### config.mk
export PLATFORM = ihp-sg13g2
export DESIGN_NAME = multu_unit
export DESIGN_NICKNAME = d
export VERILOG_FILES = /design/src/rtl/multu_unit_pkg.sv /design/src/rtl/multu_unit_hilo_reg.sv /design/src/rtl/multu_unit.sv
export SDC_FILE = /design/constraint.sdc
export NUM_CORES = 1
export LEC_CHECK = 0
export ABC_AREA = 1
export BUFFER_PORTS_ARGS = -buffer_cell sg13g2_buf_4
export CAP_MARGIN = 0
export CORE_MARGIN = 20
export CORE_UTILIZATION = 60
export DETAILED_ROUTE_END_ITERATION = 10
export PLACE_DENSITY = 0.82
export SLEW_MARGIN = 15
export SYNTH_ARGS = -nofsm -noshare
export SYNTH_HDL_FRONTEND = slang
export SYNTH_SLANG_ARGS = --single-unit
### constraint.sdc
create_clock -name clk -period 3.38 [get_ports clk]
set_clock_uncertainty 0.2 [all_clocks]
set_input_delay 0.507 -clock clk [delete_from_list [all_inputs] [get_ports clk]]
set_output_delay 0.507 -clock clk [all_outputs]
set_load 0.005 [all_outputs]
### src/rtl/multu_unit_pkg.sv
// Shared definitions for the EX-stage unsigned multiplier.
// The EX mux and hazard unit use the same state encoding and default width.
package multu_unit_pkg;

    localparam int MULTU_WIDTH = 32;

    typedef enum logic [1:0] {
        IDLE = 2'd0,
        RUN  = 2'd1,
        DONE = 2'd2
    } multu_state_e;

endpackage

### src/rtl/multu_unit_hilo_reg.sv
// HI/LO register pair with write enable.
// Kept separate so future MTHI/MTLO support can share it.
module multu_unit_hilo_reg #(
    parameter int WIDTH = 32
) (
    input  logic               clk,
    input  logic               rst,
    input  logic               we_i,
    input  logic [2*WIDTH-1:0] prod_i,
    output logic [WIDTH-1:0]   hi_o,
    output logic [WIDTH-1:0]   lo_o
);

    logic [2*WIDTH-1:0] hilo_q;

    always_ff @(posedge clk) begin
        if (rst) begin
            hilo_q <= '0;
        end else if (we_i) begin
            hilo_q <= prod_i;
        end
    end

    assign hi_o = hilo_q[2*WIDTH-1:WIDTH];
    assign lo_o = hilo_q[WIDTH-1:0];

endmodule

### src/rtl/multu_unit.sv
// Multi-cycle radix-2 shift-add unsigned multiplier for the EX stage.
// Stalls ID/EX while running and commits the product to HI/LO on the final iteration.
module multu_unit
    import multu_unit_pkg::*;
#(
    parameter int WIDTH      = MULTU_WIDTH,
    parameter bit EARLY_EXIT = 1'b0
) (
    input  logic             clk,
    input  logic             rst,
    input  logic             start,
    input  logic [WIDTH-1:0] op_a,
    input  logic [WIDTH-1:0] op_b,
    input  logic             flush,
    output logic             stall,
    output logic             busy,
    output logic             done,
    output logic [WIDTH-1:0] hi,
    output logic [WIDTH-1:0] lo
);

    localparam int CW = (WIDTH > 1) ? $clog2(WIDTH) : 1;
    localparam int PW = 2 * WIDTH;

    multu_state_e   state_q, state_d;
    logic [PW-1:0]    mcand_q, mcand_d;
    logic [PW-1:0]    acc_q, acc_d;
    logic [WIDTH-1:0] mplier_q, mplier_d;
    logic [CW-1:0]    cnt_q, cnt_d;

    logic [PW-1:0]    accSum;
    logic [WIDTH-1:0] mplierShifted;
    logic             lastIter;
    logic             hiloWe;

    always_ff @(posedge clk) begin
        if (rst) begin
            state_q  <= IDLE;
            mcand_q  <= '0;
            acc_q    <= '0;
            mplier_q <= '0;
            cnt_q    <= '0;
        end else begin
            state_q  <= state_d;
            mcand_q  <= mcand_d;
            acc_q    <= acc_d;
            mplier_q <= mplier_d;
            cnt_q    <= cnt_d;
        end
    end

    // accSum already includes this cycle's add, so it is also the value committed to HI/LO.
    always_comb begin
        accSum        = mplier_q[0] ? (acc_q + mcand_q) : acc_q;
        mplierShifted = mplier_q >> 1;
        lastIter      = (cnt_q == CW'(WIDTH - 1)) ||
                        (EARLY_EXIT && (mplierShifted == '0));

        state_d  = state_q;
        mcand_d  = mcand_q;
        acc_d    = acc_q;
        mplier_d = mplier_q;
        cnt_d    = cnt_q;
        hiloWe   = 1'b0;

        case (state_q)
            IDLE: begin
                if (start && !flush) begin
                    mcand_d  = {{WIDTH{1'b0}}, op_a};
                    mplier_d = op_b;
                    acc_d    = '0;
                    cnt_d    = '0;
                    state_d  = RUN;
                end
            end
            RUN: begin
                if (flush) begin
                    state_d = IDLE;
                end else begin
                    acc_d    = accSum;
                    mcand_d  = mcand_q << 1;
                    mplier_d = mplierShifted;
                    cnt_d    = cnt_q + 1'b1;
                    if (lastIter) begin
                        state_d = DONE;
                        hiloWe  = 1'b1;
                    end
                end
            end
            // The held MULTU is still in ID/EX here, so start must not re-trigger.
            DONE: begin
                state_d = IDLE;
            end
            default: begin
                state_d = IDLE;
            end
        endcase
    end

    multu_unit_hilo_reg #(
        .WIDTH(WIDTH)
    ) u_hilo (
        .clk   (clk),
        .rst   (rst),
        .we_i  (hiloWe),
        .prod_i(accSum),
        .hi_o  (hi),
        .lo_o  (lo)
    );

    assign stall = !rst && (((state_q == IDLE) && start && !flush) || (state_q == RUN));
    assign busy  = (state_q == RUN);
    assign done  = (state_q == DONE);

endmodule

==> results of run 1 <==
cells by family (layout without fill, tap and decap cells):
group | after synthesis | after routing | share of synthesized area
AND/OR/NAND/NOR | 754 | 754 | 0.248
AO/OA/AOI/OAI | 564 | 564 | 0.206
flip-flops | 231 | 231 | 0.451
buffers and inverters | 208 | 483 | 0.0617
XOR/XNOR | 58 | 58 | 0.0335
other | 1 | 231 | 0.000289
critical path: cells and delay by family (launching register included):
family	cells	cell delay [ns]
and+or+nand+nor	36	2.25
AOI/OAI and AO/OA	3	0.42
DFF	1	0.19
xor gates and xnor gates	1	0.08
placed cells by master (no fill, tap or decap), types with 3 or more instances in the layout:
cell type / Yosys / layout
nor2b_1: 84 / 84
nand2b_2: 3 / 3
nand2b_1: 95 / 95
nor2_1: 162 / 162
buf_16: 1 / 32
xor2_1: 9 / 9
nand2_2: 53 / 62
nor2b_2: 4 / 4
buf_4: 0 / 134
nand3_1: 32 / 32
dfrbpq_1: 231 / 227
inv_1: 100 / 101
o21ai_1: 197 / 197
a21oi_1: 355 / 353
xnor2_1: 49 / 49
tiehi: 1 / 231
nor3_1: 42 / 42
dfrbpq_2: 0 / 4
nor4_1: 3 / 3
a21oi_2: 2 / 4
buf_1: 93 / 203
and2_1: 7 / 7
nand2_1: 262 / 253
buf_2: 2 / 3
buf_8: 11 / 9
a221oi_1: 3 / 3
a21o_1: 5 / 5
routing by layer:
layer | up-vias | wire [microns] | track usage
Metal1 | 6952 | - | -
Metal2 | 5749 | 27300 | 0.284
Metal3 | 335 | 20500 | 0.161
Metal4 | 0 | 1960 | 0.00250
Metal5 | - | 0 | 0
synth_stat cells (all sizes together):
| cell type | n |
|---|---|
| a21o | 5 |
| a21oi | 357 |
| a221oi | 3 |
| a22oi | 2 |
| and2 | 7 |
| and3 | 2 |
| buf | 107 |
| dfrbpq | 231 |
| inv | 101 |
| nand2 | 315 |
| nand2b | 98 |
| nand3 | 32 |
| nand3b | 1 |
| nand4 | 2 |
| nor2 | 164 |
| nor2b | 88 |
| nor3 | 42 |
| nor4 | 3 |
| o21ai | 197 |
| tiehi | 1 |
| xnor2 | 49 |
| xor2 | 9 |
area by class of cell:
class / instances / area, sq um / share of cell area
inverter: 101 / 552 / 0.0178
clock buffer: 41 / 1660 / 0.0538
timing repair buffer: 340 / 3450 / 0.111
tie: 231 / 1680 / 0.0542
multi-input combinational: 1376 / 12300 / 0.397
sequential: 231 / 11300 / 0.366
clock inverter: 1 / 5.44 / 0.000176
registers in the layout, indices dropped and copies added, names as in the netlist:
register and flops:
acc_q 64, cnt_q 5, mcand_q 64, mplier_q 32, state_q 2, u_hilo.hilo_q 64
power by group:
group          internal, mW  switching, mW
logic                 0.213          0.342
clock network          1.57          0.807
registers              3.83         0.0593
total                  5.61           1.21
what timing repair did:
action | in CTS | in global routing
endpoints found under the hold margin | 0 | 0
gates resized for setup | 0 | 15
setup buffers | 0 | 54
setup endpoints to repair | 0 | 28
per-stage QoR:
step | utilization | std cells
detailed placement | 0.706 | 2229
CTS | 0.747 | 2271
finish | 0.757 | 2321
floorplan | - | 2046
global route | 0.757 | 2321
global placement | 0.706 | 2229
worst paths after layout:
path	start	to	slack, ns	cells past startpoint
worst max-delay path	mcand_q[0]	acc_q[60]	0.11	40
worst min register to register	cnt_q[2]	cnt_q[2]	0.08	2
worst min-delay path	cnt_q[2]	cnt_q[2]	0.08	2
worst max register to register	mcand_q[0]	acc_q[60]	0.11	40
==> key figures, run 1 <==
Place
  – Pre-CTS setup slack: 0.0308 ns
  – GP Congestion: 0.530
  – IO Port Bufs: 134
  – Placed cell areas: 28900 sq um
  – Hpwl dp: 38.9 mm

Floorplanning
  – Initial core utilization: 0.614
  – # Taps: 0
  – Die H: 245 microns
  – Full die area: 59800 sq um
  – # rows: 53
  – Total core area: 40900 sq um
  – I/O pins: 135
  – Die Width: 245 microns

Logic synthesis
  – Sequential area share after synthesis: 0.451
  – Synth unique cells: 31
  – Synth Instances: 1816
  – Largest cells by area after synthesis: dfrbpq_1 (45%), a21oi_1 (13%), nand2_1 (7.6%), o21ai_1 (7.1%), nor2_1 (4.7%)
  – Largest area contributor in the netlist: dfrbpq_1
  – Synthesized area: 25100 sq um
  – Yosys warning count: 1
  – Yosys top cell area share: 0.451
  – Yosys reg bits: 231
  – Syn Area/Cell: 13.8 sq um

Timing
  – Final min period: 3.27 ns
  – Hold Fails Final Rpt: 0
  – Fin crit share: 0.967
  – Sum Neg Setup Slack: 0 ns
  – Max Slew Vio Count: 0
  – Setup ws final: 0.113 ns
  – RSZ-0062 raised after global routing: yes
  – Max-slew headroom: 0.798
  – WHS: 0.0836 ns
  – Slew at the pin closest to its max-slew limit: 0.506 ns
  – # setup viols final: 0
  – Fmax: 0.306 GHz
  – Max-fanout violation count: 0

CTS
  – Clock Root Buffer: buf_8
  – Cts hold-fix bufs: 0
  – CTS H-tree lvls: 3
  – Clock edge transition at the registers on the reported setup and hold paths: 0.02 ns
  – CTS Buf Count: 38
  – CTS Sinks: 231
  – Latest clock arrival within the worst-skew pair: 0.29 ns
  – CTS Buffer Depth: 3
  – CTS tree: built

GRT
  – Total gr overflow: 0
  – GR Util All Layers: 0.108
  – First-pass GRT wire length: 79.0 mm
  – Pin count of the biggest net entering global routing: 9
  – Vias in the first global route: 12700
  – Initial antenna violation count: 0

Power
  – Power Dens Cells: 220 nW/um^2
  – Worst IR Drop VDD: 2.92 mV
  – Power, Total: 6.82 mW
  – LEAKAGE: 799 nW

Detailed routing
  – Antenna Nets Post-Route: 0
  – Via count: 13000
  – # DRC: 0
  – Iteration-0 DRC Markers: 667
  – Detailed Route WL: 49.7 mm
  – First-pass detailed-route iteration total: 5
  – Via/cell ratio: 5.62
  – Routed WL per cell: 21.4 microns

Final layout
  – ANT cells: 0
  – Post-route cell area: 30900 sq um
  – Ratio of cells with drive above 1 in the final layout: 0.111
  – Nets: 2387
  – Fillers: 1893
  – Area delta synth->final: 23.3%

Worst setup path
  – CP max-delay cell: dfrbpq_2
  – CP Data Arrival Time: 3.23 ns
  – CP max stage delay: 0.19 ns
  – Crit path top cell by count: nand2_2
  – Critical Path End Type: register
  – Critical path class: reg -> reg
  – Worst setup SP type: register
  – Worst Path Required: 3.34 ns
  – Critical path peak fanout: 3

Job
  – Max Cap Viol: 0

Status
  – Outcome: finished clean

Worst hold path
  – Worst min path class: reg -> reg
No activity file was read; power rests on OpenSTA's default activity.
==> run 2: changes to the inputs <==
--- a/config.mk
+++ b/config.mk
@@ -5,13 +5,12 @@
 export SDC_FILE = /design/constraint.sdc
 export NUM_CORES = 1
 export LEC_CHECK = 0
-export ABC_AREA = 1
-export BUFFER_PORTS_ARGS = -buffer_cell sg13g2_buf_4
+export BUFFER_PORTS_ARGS = -buffer_cell sg13g2_buf_2
 export CAP_MARGIN = 0
 export CORE_MARGIN = 20
-export CORE_UTILIZATION = 60
+export CORE_UTILIZATION = 61
 export DETAILED_ROUTE_END_ITERATION = 10
-export PLACE_DENSITY = 0.82
+export PLACE_DENSITY = 0.83
 export SLEW_MARGIN = 15
 export SYNTH_ARGS = -nofsm -noshare
 export SYNTH_HDL_FRONTEND = slang
==> key figures, run 2 <==
Worst setup path
  – Crit path top cell by count: a21oi_1 (was nand2_2)
  – CP max-delay cell: a21oi_1 (was dfrbpq_2)
  – Worst setup SP type: register (unchanged)
  – CP max stage delay: 0.37 ns (was 0.19 ns)
  – Delay-heaviest family, CP: compound AO/OA/AOI/OAI gates (was simple AND/OR/NAND/NOR gates)
  – CP Cell Sequence: a22oi_1, o21ai_1, nand2_1, a221oi_1, a221oi_1, or3_1, a21oi_1, nor4_1, or4_1, mux2_1, a21oi_1, nand2b_1, a21oi_1
  – Worst Path Required: 3.34 ns (about the same)
  – Critical path class: reg -> reg (unchanged)
  – Critical Path End Type: register (unchanged)
  – Critical path peak fanout: 7 (was 3)
  – CP Data Arrival Time: 3.01 ns (was 3.23 ns)
  – Worst path bufs/invs: 0 (unchanged)

Timing
  – Max-slew headroom: 0.822 (was 0.798)
  – Fmax: 0.329 GHz (was 0.306 GHz)
  – Slew at the pin closest to its max-slew limit: 0.447 ns (was 0.506 ns)
  – Sum Neg Setup Slack: 0 ns (unchanged)
  – Final min period: 3.04 ns (was 3.27 ns)
  – Hold Fails Final Rpt: 0 (unchanged)
  – WHS: 0.100 ns (was 0.0836 ns)
  – Max-fanout violation count: 0 (unchanged)
  – Setup ws final: 0.340 ns (was 0.113 ns)
  – Fin crit share: 0.900 (was 0.967)
  – RSZ-0062 raised after global routing: no (was yes)
  – Max Slew Vio Count: 0 (unchanged)
  – # setup viols final: 0 (unchanged)

Detailed routing
  – Routed WL per cell: 24.2 microns (was 21.4 microns)
  – Detailed Route WL: 58.5 mm (was 49.7 mm)
  – Via count: 14800 (was 13000)
  – Via/cell ratio: 6.09 (was 5.62)
  – First-pass detailed-route iteration total: 5 (unchanged)
  – # DRC: 0 (unchanged)
  – Antenna Nets Post-Route: 0 (unchanged)
  – Iteration-0 DRC Markers: 978 (was 667)

Power
  – P_sw: 1.10 mW (was 1.21 mW)
  – Comb power frac: 0.050 (was 0.081)
  – Power, Total: 6.52 mW (was 6.82 mW)
  – Power Dens Cells: 204 nW/um^2 (was 220 nW/um^2)
  – Sw Ratio: 0.168 (was 0.177)
  – Seq pwr share: 0.582 (was 0.570)
  – Worst IR Drop VDD: 5.39 mV (was 2.92 mV)
  – Pint: 5.43 mW (was 5.61 mW)
  – LEAKAGE: 1010 nW (was 799 nW)
  – Clk network pwr share: 0.369 (was 0.348)

CTS
  – Latest clock arrival within the worst-skew pair: 0.29 ns (about the same)
  – CTS tree: built (unchanged)
  – Cts hold-fix bufs: 0 (unchanged)
  – CTS Buf Count: 38 (unchanged)
  – Post-CTS setup buffer count: 0 (unchanged)
  – CTS H-tree lvls: 3 (unchanged)
  – CTS Sinks: 231 (unchanged)
  – CTS resizes: 0 (unchanged)
  – CTS Buffer Depth: 3 (unchanged)
  – Clock Root Buffer: buf_8 (unchanged)
  – Clock edge transition at the registers on the reported setup and hold paths: 0.03 ns (was 0.02 ns)

Logic synthesis
  – Synth Instances: 2115 (was 1816)
  – Largest area contributor in the netlist: dfrbpq_1 (unchanged)
  – Synth Flop Type: dfrbpq_1 (unchanged)
  – Yosys warning count: 1 (unchanged)
  – Largest cells by area after synthesis: dfrbpq_1 (40%), a21oi_1 (8.4%), nor2_1 (7.5%), nand2_1 (7.2%), buf_1 (5.1%) (was dfrbpq_1 (45%), a21oi_1 (13%), nand2_1 (7.6%), o21ai_1 (7.1%), nor2_1 (4.7%))
  – Most numerous cell in the Yosys netlist: nor2_1 (was a21oi_1)
  – Yosys reg bits: 231 (unchanged)
  – Synth unique cells: 38 (was 31)
  – Synthesized area: 28600 sq um (was 25100 sq um)
  – Yosys top cell area share: 0.396 (was 0.451)
  – Syn Area/Cell: 13.5 sq um (was 13.8 sq um)
  – Most instantiated cells after synthesis: nor2_1 (296), nand2_1 (282), a21oi_1 (263), dfrbpq_1 (231), buf_1 (201) (was a21oi_1 (355), nand2_1 (262), dfrbpq_1 (231), o21ai_1 (197), nor2_1 (162))
  – Sequential area share after synthesis: 0.396 (was 0.451)

Place
  – Placed cell areas: 30300 sq um (was 28900 sq um)
  – Post-placement cell count: 2381 (was 2229)
  – Pre-CTS setup slack: 0.387 ns (was 0.0308 ns)
  – IO Port Bufs: 134 (unchanged)
  – Hpwl dp: 45.9 mm (was 38.9 mm)
  – GP Congestion: 0.527 (was 0.530)

GRT
  – Total gr overflow: 0 (unchanged)
  – Pin count of the biggest net entering global routing: 9 (unchanged)
  – Initial antenna violation count: 0 (unchanged)
  – Vias in the first global route: 14400 (was 12700)
  – GR Util All Layers: 0.117 (was 0.108)
  – First-pass GRT wire length: 93.3 mm (was 79.0 mm)

Final layout
  – Fin util: 0.700 (was 0.757)
  – ANT cells: 0 (unchanged)
  – Nets: 2489 (was 2387)
  – Area delta synth->final: 12.1% (was 23.3%)
  – Layout Cells excl Fill: 2423 (was 2321)
  – Commonest cells after routing, fill and taps aside: nor2_1 (296), nand2_1 (282), a21oi_1 (263) (was a21oi_1 (353), nand2_1 (253), tiehi (231))
  – Ratio of cells with drive above 1 in the final layout: 0.0797 (was 0.111)
  – Commonest non-fill, non-tap cell in the layout: nor2_1 (was a21oi_1)
  – Post-route cell area: 32000 sq um (was 30900 sq um)
  – Largest registers: acc_q: 64 flops, mcand_q: 64 flops, u_hilo.hilo_q: 64 flops (unchanged)

Job
  – Max Cap Viol: 0 (unchanged)

Floorplanning
  – Initial core utilization: 0.625 (was 0.614)
  – I/O pins: 135 (unchanged)
  – Die Width: 256 microns (was 245 microns)
  – # Taps: 0 (unchanged)
  – Full die area: 65700 sq um (was 59800 sq um)
  – Die H: 256 microns (was 245 microns)
  – # rows: 56 (was 53)
  – Total core area: 45700 sq um (was 40900 sq um)

Worst hold path
  – Worst min path class: reg -> reg (unchanged)

Status
  – Outcome: finished clean (unchanged)
## run 2: cell count changes after synthesis, sizes merged, moves of 32 or more
cell,before,now
nand3,32,71
and2,7,51
buf,107,263
or2,0,33
xor2,9,59
o21ai,197,137
nand2,315,283
xnor2,49,92
nand2b,98,15
inv,101,62
a22oi,2,52
a21oi,357,269
nor2b,88,10
nor2,164,297
## run 2: path summary, 6_finish.rpt
kind                              startpoint            to  slack, ns  cells past startpoint
worst max register to register    mcand_q[1]     acc_q[51]       0.34                     13
worst min-delay path            mplier_q[22]  mplier_q[22]        0.1                      2
worst max-delay path              mcand_q[1]     acc_q[51]       0.34                     13
worst min register to register  mplier_q[22]  mplier_q[22]        0.1                      2
## run 2: cell type report
| type | count | area (sq um) |
|---|---|---|
| Multi-Input combinational cell | 1558 | 14600 |
| Fill cell | 2241 | 13700 |
| Sequential cell | 231 | 11300 |
| Timing Repair Buffer | 299 | 2410 |
| Tie cell | 231 | 1680 |
| Clock buffer | 41 | 1660 |
| Inverter | 62 | 337 |
| Clock inverter | 1 | 5.44 |
## run 2: power by group through the flow
| stage | clock (mW) | combinational (mW) | sequential, mW |
|---|---|---|---|
| after global placement | 0 | 0.304 | 3.82 |
| after floorplan | 0 | 0.239 | 3.80 |
| final | 2.41 | 0.323 | 3.80 |
| after global routing | 2.51 | 0.363 | 3.80 |
| after CTS | 2.41 | 0.314 | 3.79 |
| after detailed placement | 0 | 0.312 | 3.82 |
## run 2: tightest hold or removal path: cells and delay by family, from the launching register on
| kind | cells | cell delay (ns) |
|---|---|---|
| AND/OR/NAND/NOR | 1 | 0.03 |
| AO/OA/AOI/OAI | 1 | 0.06 |
| flip-flops | 1 | 0.17 |
## run 2: per-layer routing
metal,vias up,wire length (microns),GRT usage
Metal5,-,43,0
Metal4,2,3280,0.00332
Metal3,551,24900,0.176
Metal2,6630,30300,0.303
Metal1,7571,-,-
## run 2: kinds of logic after synthesis
logic type / count (synthesis) / share of synthesized area
mux: 4 / 0.00254
buf+inv: 325 / 0.0922
flops: 231 / 0.396
other cells: 1 / 0.000254
simple gates: 890 / 0.256
xor+xnor: 151 / 0.0767
compound gates: 513 / 0.176
==> run 3: changes to the inputs <==
==> constraint.sdc (replaced) <==
create_clock -name clk -period 3.45 [get_ports clk]
set_clock_uncertainty 0.2 [all_clocks]
set_input_delay 0.5175 -clock clk [delete_from_list [all_inputs] [get_ports clk]]
set_output_delay 0.5175 -clock clk [all_outputs]
set_load 0.005 [all_outputs]
==> key figures, run 3 (same netlist as run 2, synthesis figures left out) <==
Floorplanning
  – I/O pins: 135 (unchanged)
  – Die Width: 256 microns (unchanged)
  – # Taps: 0 (unchanged)
  – Total core area: 45700 sq um (unchanged)
  – Full die area: 65700 sq um (unchanged)
  – # rows: 56 (unchanged)
  – Die H: 256 microns (unchanged)
  – Initial core utilization: 0.625 (unchanged)

CTS
  – CTS resizes: 0 (unchanged)
  – Clock edge transition at the registers on the reported setup and hold paths: 0.02 ns (was 0.03 ns)
  – Clock Root Buffer: buf_8 (unchanged)
  – CTS tree: built (unchanged)
  – Latest clock arrival within the worst-skew pair: 0.30 ns (was 0.29 ns)
  – CTS Buf Count: 38 (unchanged)
  – Post-CTS setup buffer count: 0 (unchanged)
  – Cts hold-fix bufs: 0 (unchanged)
  – CTS H-tree lvls: 3 (unchanged)
  – CTS Sinks: 231 (unchanged)
  – CTS Buffer Depth: 3 (unchanged)

Final layout
  – Commonest cells after routing, fill and taps aside: nor2_1 (296), nand2_1 (282), a21oi_1 (263) (unchanged)
  – Nets: 2490 (was 2489)
  – Largest registers: acc_q: 64 flops, mcand_q: 64 flops, u_hilo.hilo_q: 64 flops (unchanged)
  – Area delta synth->final: 12.1% (about the same)
  – Ratio of cells with drive above 1 in the final layout: 0.0804 (was 0.0797)
  – ANT cells: 0 (unchanged)
  – Fillers: 2228 (was 2241)
  – Commonest non-fill, non-tap cell in the layout: nor2_1 (unchanged)

Power
  – LEAKAGE: 1020 nW (was 1010 nW)
  – Power Dens Cells: 199 nW/um^2 (was 204 nW/um^2)
  – Worst IR Drop VDD: 3.49 mV (was 5.39 mV)

Worst setup path
  – Worst Path Required: 3.41 ns (was 3.34 ns)
  – Reg2reg setup slack: 0.41 ns (was 0.34 ns)
  – CP Data Arrival Time: 3.00 ns (was 3.01 ns)
  – Critical path peak fanout: 7 (unchanged)
  – Critical path class: reg -> reg (unchanged)
  – Critical Path End Type: register (unchanged)
  – Worst setup SP type: register (unchanged)

GRT
  – Initial antenna violation count: 0 (unchanged)
  – GR Util All Layers: 0.116 (was 0.117)
  – Vias in the first global route: 14400 (about the same)
  – First-pass GRT wire length: 92.5 mm (was 93.3 mm)
  – Total gr overflow: 0 (unchanged)
  – Pin count of the biggest net entering global routing: 9 (unchanged)

Detailed routing
  – Via count: 14800 (about the same)
  – # DRC: 0 (unchanged)
  – Antenna Nets Post-Route: 0 (unchanged)
  – Via/cell ratio: 6.09 (about the same)
  – Iteration-0 DRC Markers: 903 (was 978)
  – Detailed Route WL: 58.5 mm (about the same)
  – Routed WL per cell: 24.1 microns (was 24.2 microns)
  – First-pass detailed-route iteration total: 5 (unchanged)

Status
  – Outcome: finished clean (unchanged)

Timing
  – Fmax: 0.329 GHz (about the same)
  – Sum Neg Setup Slack: 0 ns (unchanged)
  – Max-slew headroom: 0.824 (was 0.822)
  – Hold Fails Final Rpt: 0 (unchanged)
  – Final min period: 3.04 ns (about the same)
  – RSZ-0062 raised after global routing: no (unchanged)
  – # setup viols final: 0 (unchanged)
  – Slew at the pin closest to its max-slew limit: 0.442 ns (was 0.447 ns)
  – Max-fanout violation count: 0 (unchanged)
  – Setup ws final: 0.410 ns (was 0.340 ns)
  – Max Slew Vio Count: 0 (unchanged)
  – Fin crit share: 0.881 (was 0.900)

Place
  – Pre-CTS setup slack: 0.468 ns (was 0.387 ns)
  – IO Port Bufs: 134 (unchanged)
  – GP Congestion: 0.528 (was 0.527)
  – Hpwl dp: 45.6 mm (was 45.9 mm)

Job
  – Max Cap Viol: 0 (unchanged)

Worst hold path
  – Worst min path class: reg -> reg (unchanged)
-- run 3: cell types whose count changed in the layout (fill, tap and decap cells not counted) --
| cell | delta |
|---|---|
| buf_1 | -1 |
| buf_2 | +2 |
-- run 3: worst max-delay path, cell delays in order, from the launching register on --
cell and delay, ns:
dfrbpq_1 0.22, a22oi_1 0.10, o21ai_1 0.25, nand2_1 0.15, a221oi_1 0.33, a221oi_1 0.26, or3_1 0.24, a21oi_1 0.37
nor4_1 0.12, or4_1 0.22, mux2_1 0.18, xnor2_1 0.11, nor2_1 0.06, nor3_1 0.08
-- run 3: worst paths after layout --
path	end	start	depth (start not counted)
max	u_hilo.hilo_q[51]	mcand_q[1]	13
min	u_hilo.hilo_q[38]	u_hilo.hilo_q[38]	2
max reg2reg	u_hilo.hilo_q[51]	mcand_q[1]	13
min reg2reg	u_hilo.hilo_q[38]	u_hilo.hilo_q[38]	2
-- run 3: layout make-up --
type / count / area [sq um] / area share
clock buffers: 41 / 1660 / 0.0519
repair buffers: 300 / 2430 / 0.0757
clock inverters: 1 / 5.44 / 0.000170
flip-flops and latches: 231 / 11300 / 0.353
inverters: 62 / 337 / 0.0105
multi-input cells: 1558 / 14600 / 0.456
tie cells: 231 / 1680 / 0.0523
-- run 3: metal layers --
layer	share of wire	wire length, microns	up-vias	global-route usage
Metal1	-	-	7576	-
Metal2	0.51	30100	6633	0.297
Metal3	0.43	25100	540	0.177
Metal4	0.056	3270	8	0.00405
Metal5	0.0013	77	-	0
-- run 3: power by group --
part	internal, mW	total [mW]	switching [mW]
registers	3.68	3.72	0.0338
logic	0.0950	0.315	0.220
clock network	1.54	2.36	0.819
total	5.32	6.39	1.07
-- run 3: stage by stage --
| stage | total power [mW] | utilization | hold WS (ns) | std cells | instance area (sq um) |
|---|---|---|---|---|---|
| final | 6.39 | 0.701 | 0.102 | 2424 | 32000 |
| after global placement | 4.04 | 0.664 | 0.0934 | 2382 | 30400 |
| after global routing | 6.54 | 0.701 | 0.116 | 2424 | 32000 |
| after CTS | 6.39 | 0.701 | 0.102 | 2424 | 32000 |
| after floorplan | 3.95 | - | 0.0746 | 2345 | 30200 |
| after detailed placement | 4.05 | 0.664 | 0.0955 | 2382 | 30400 |
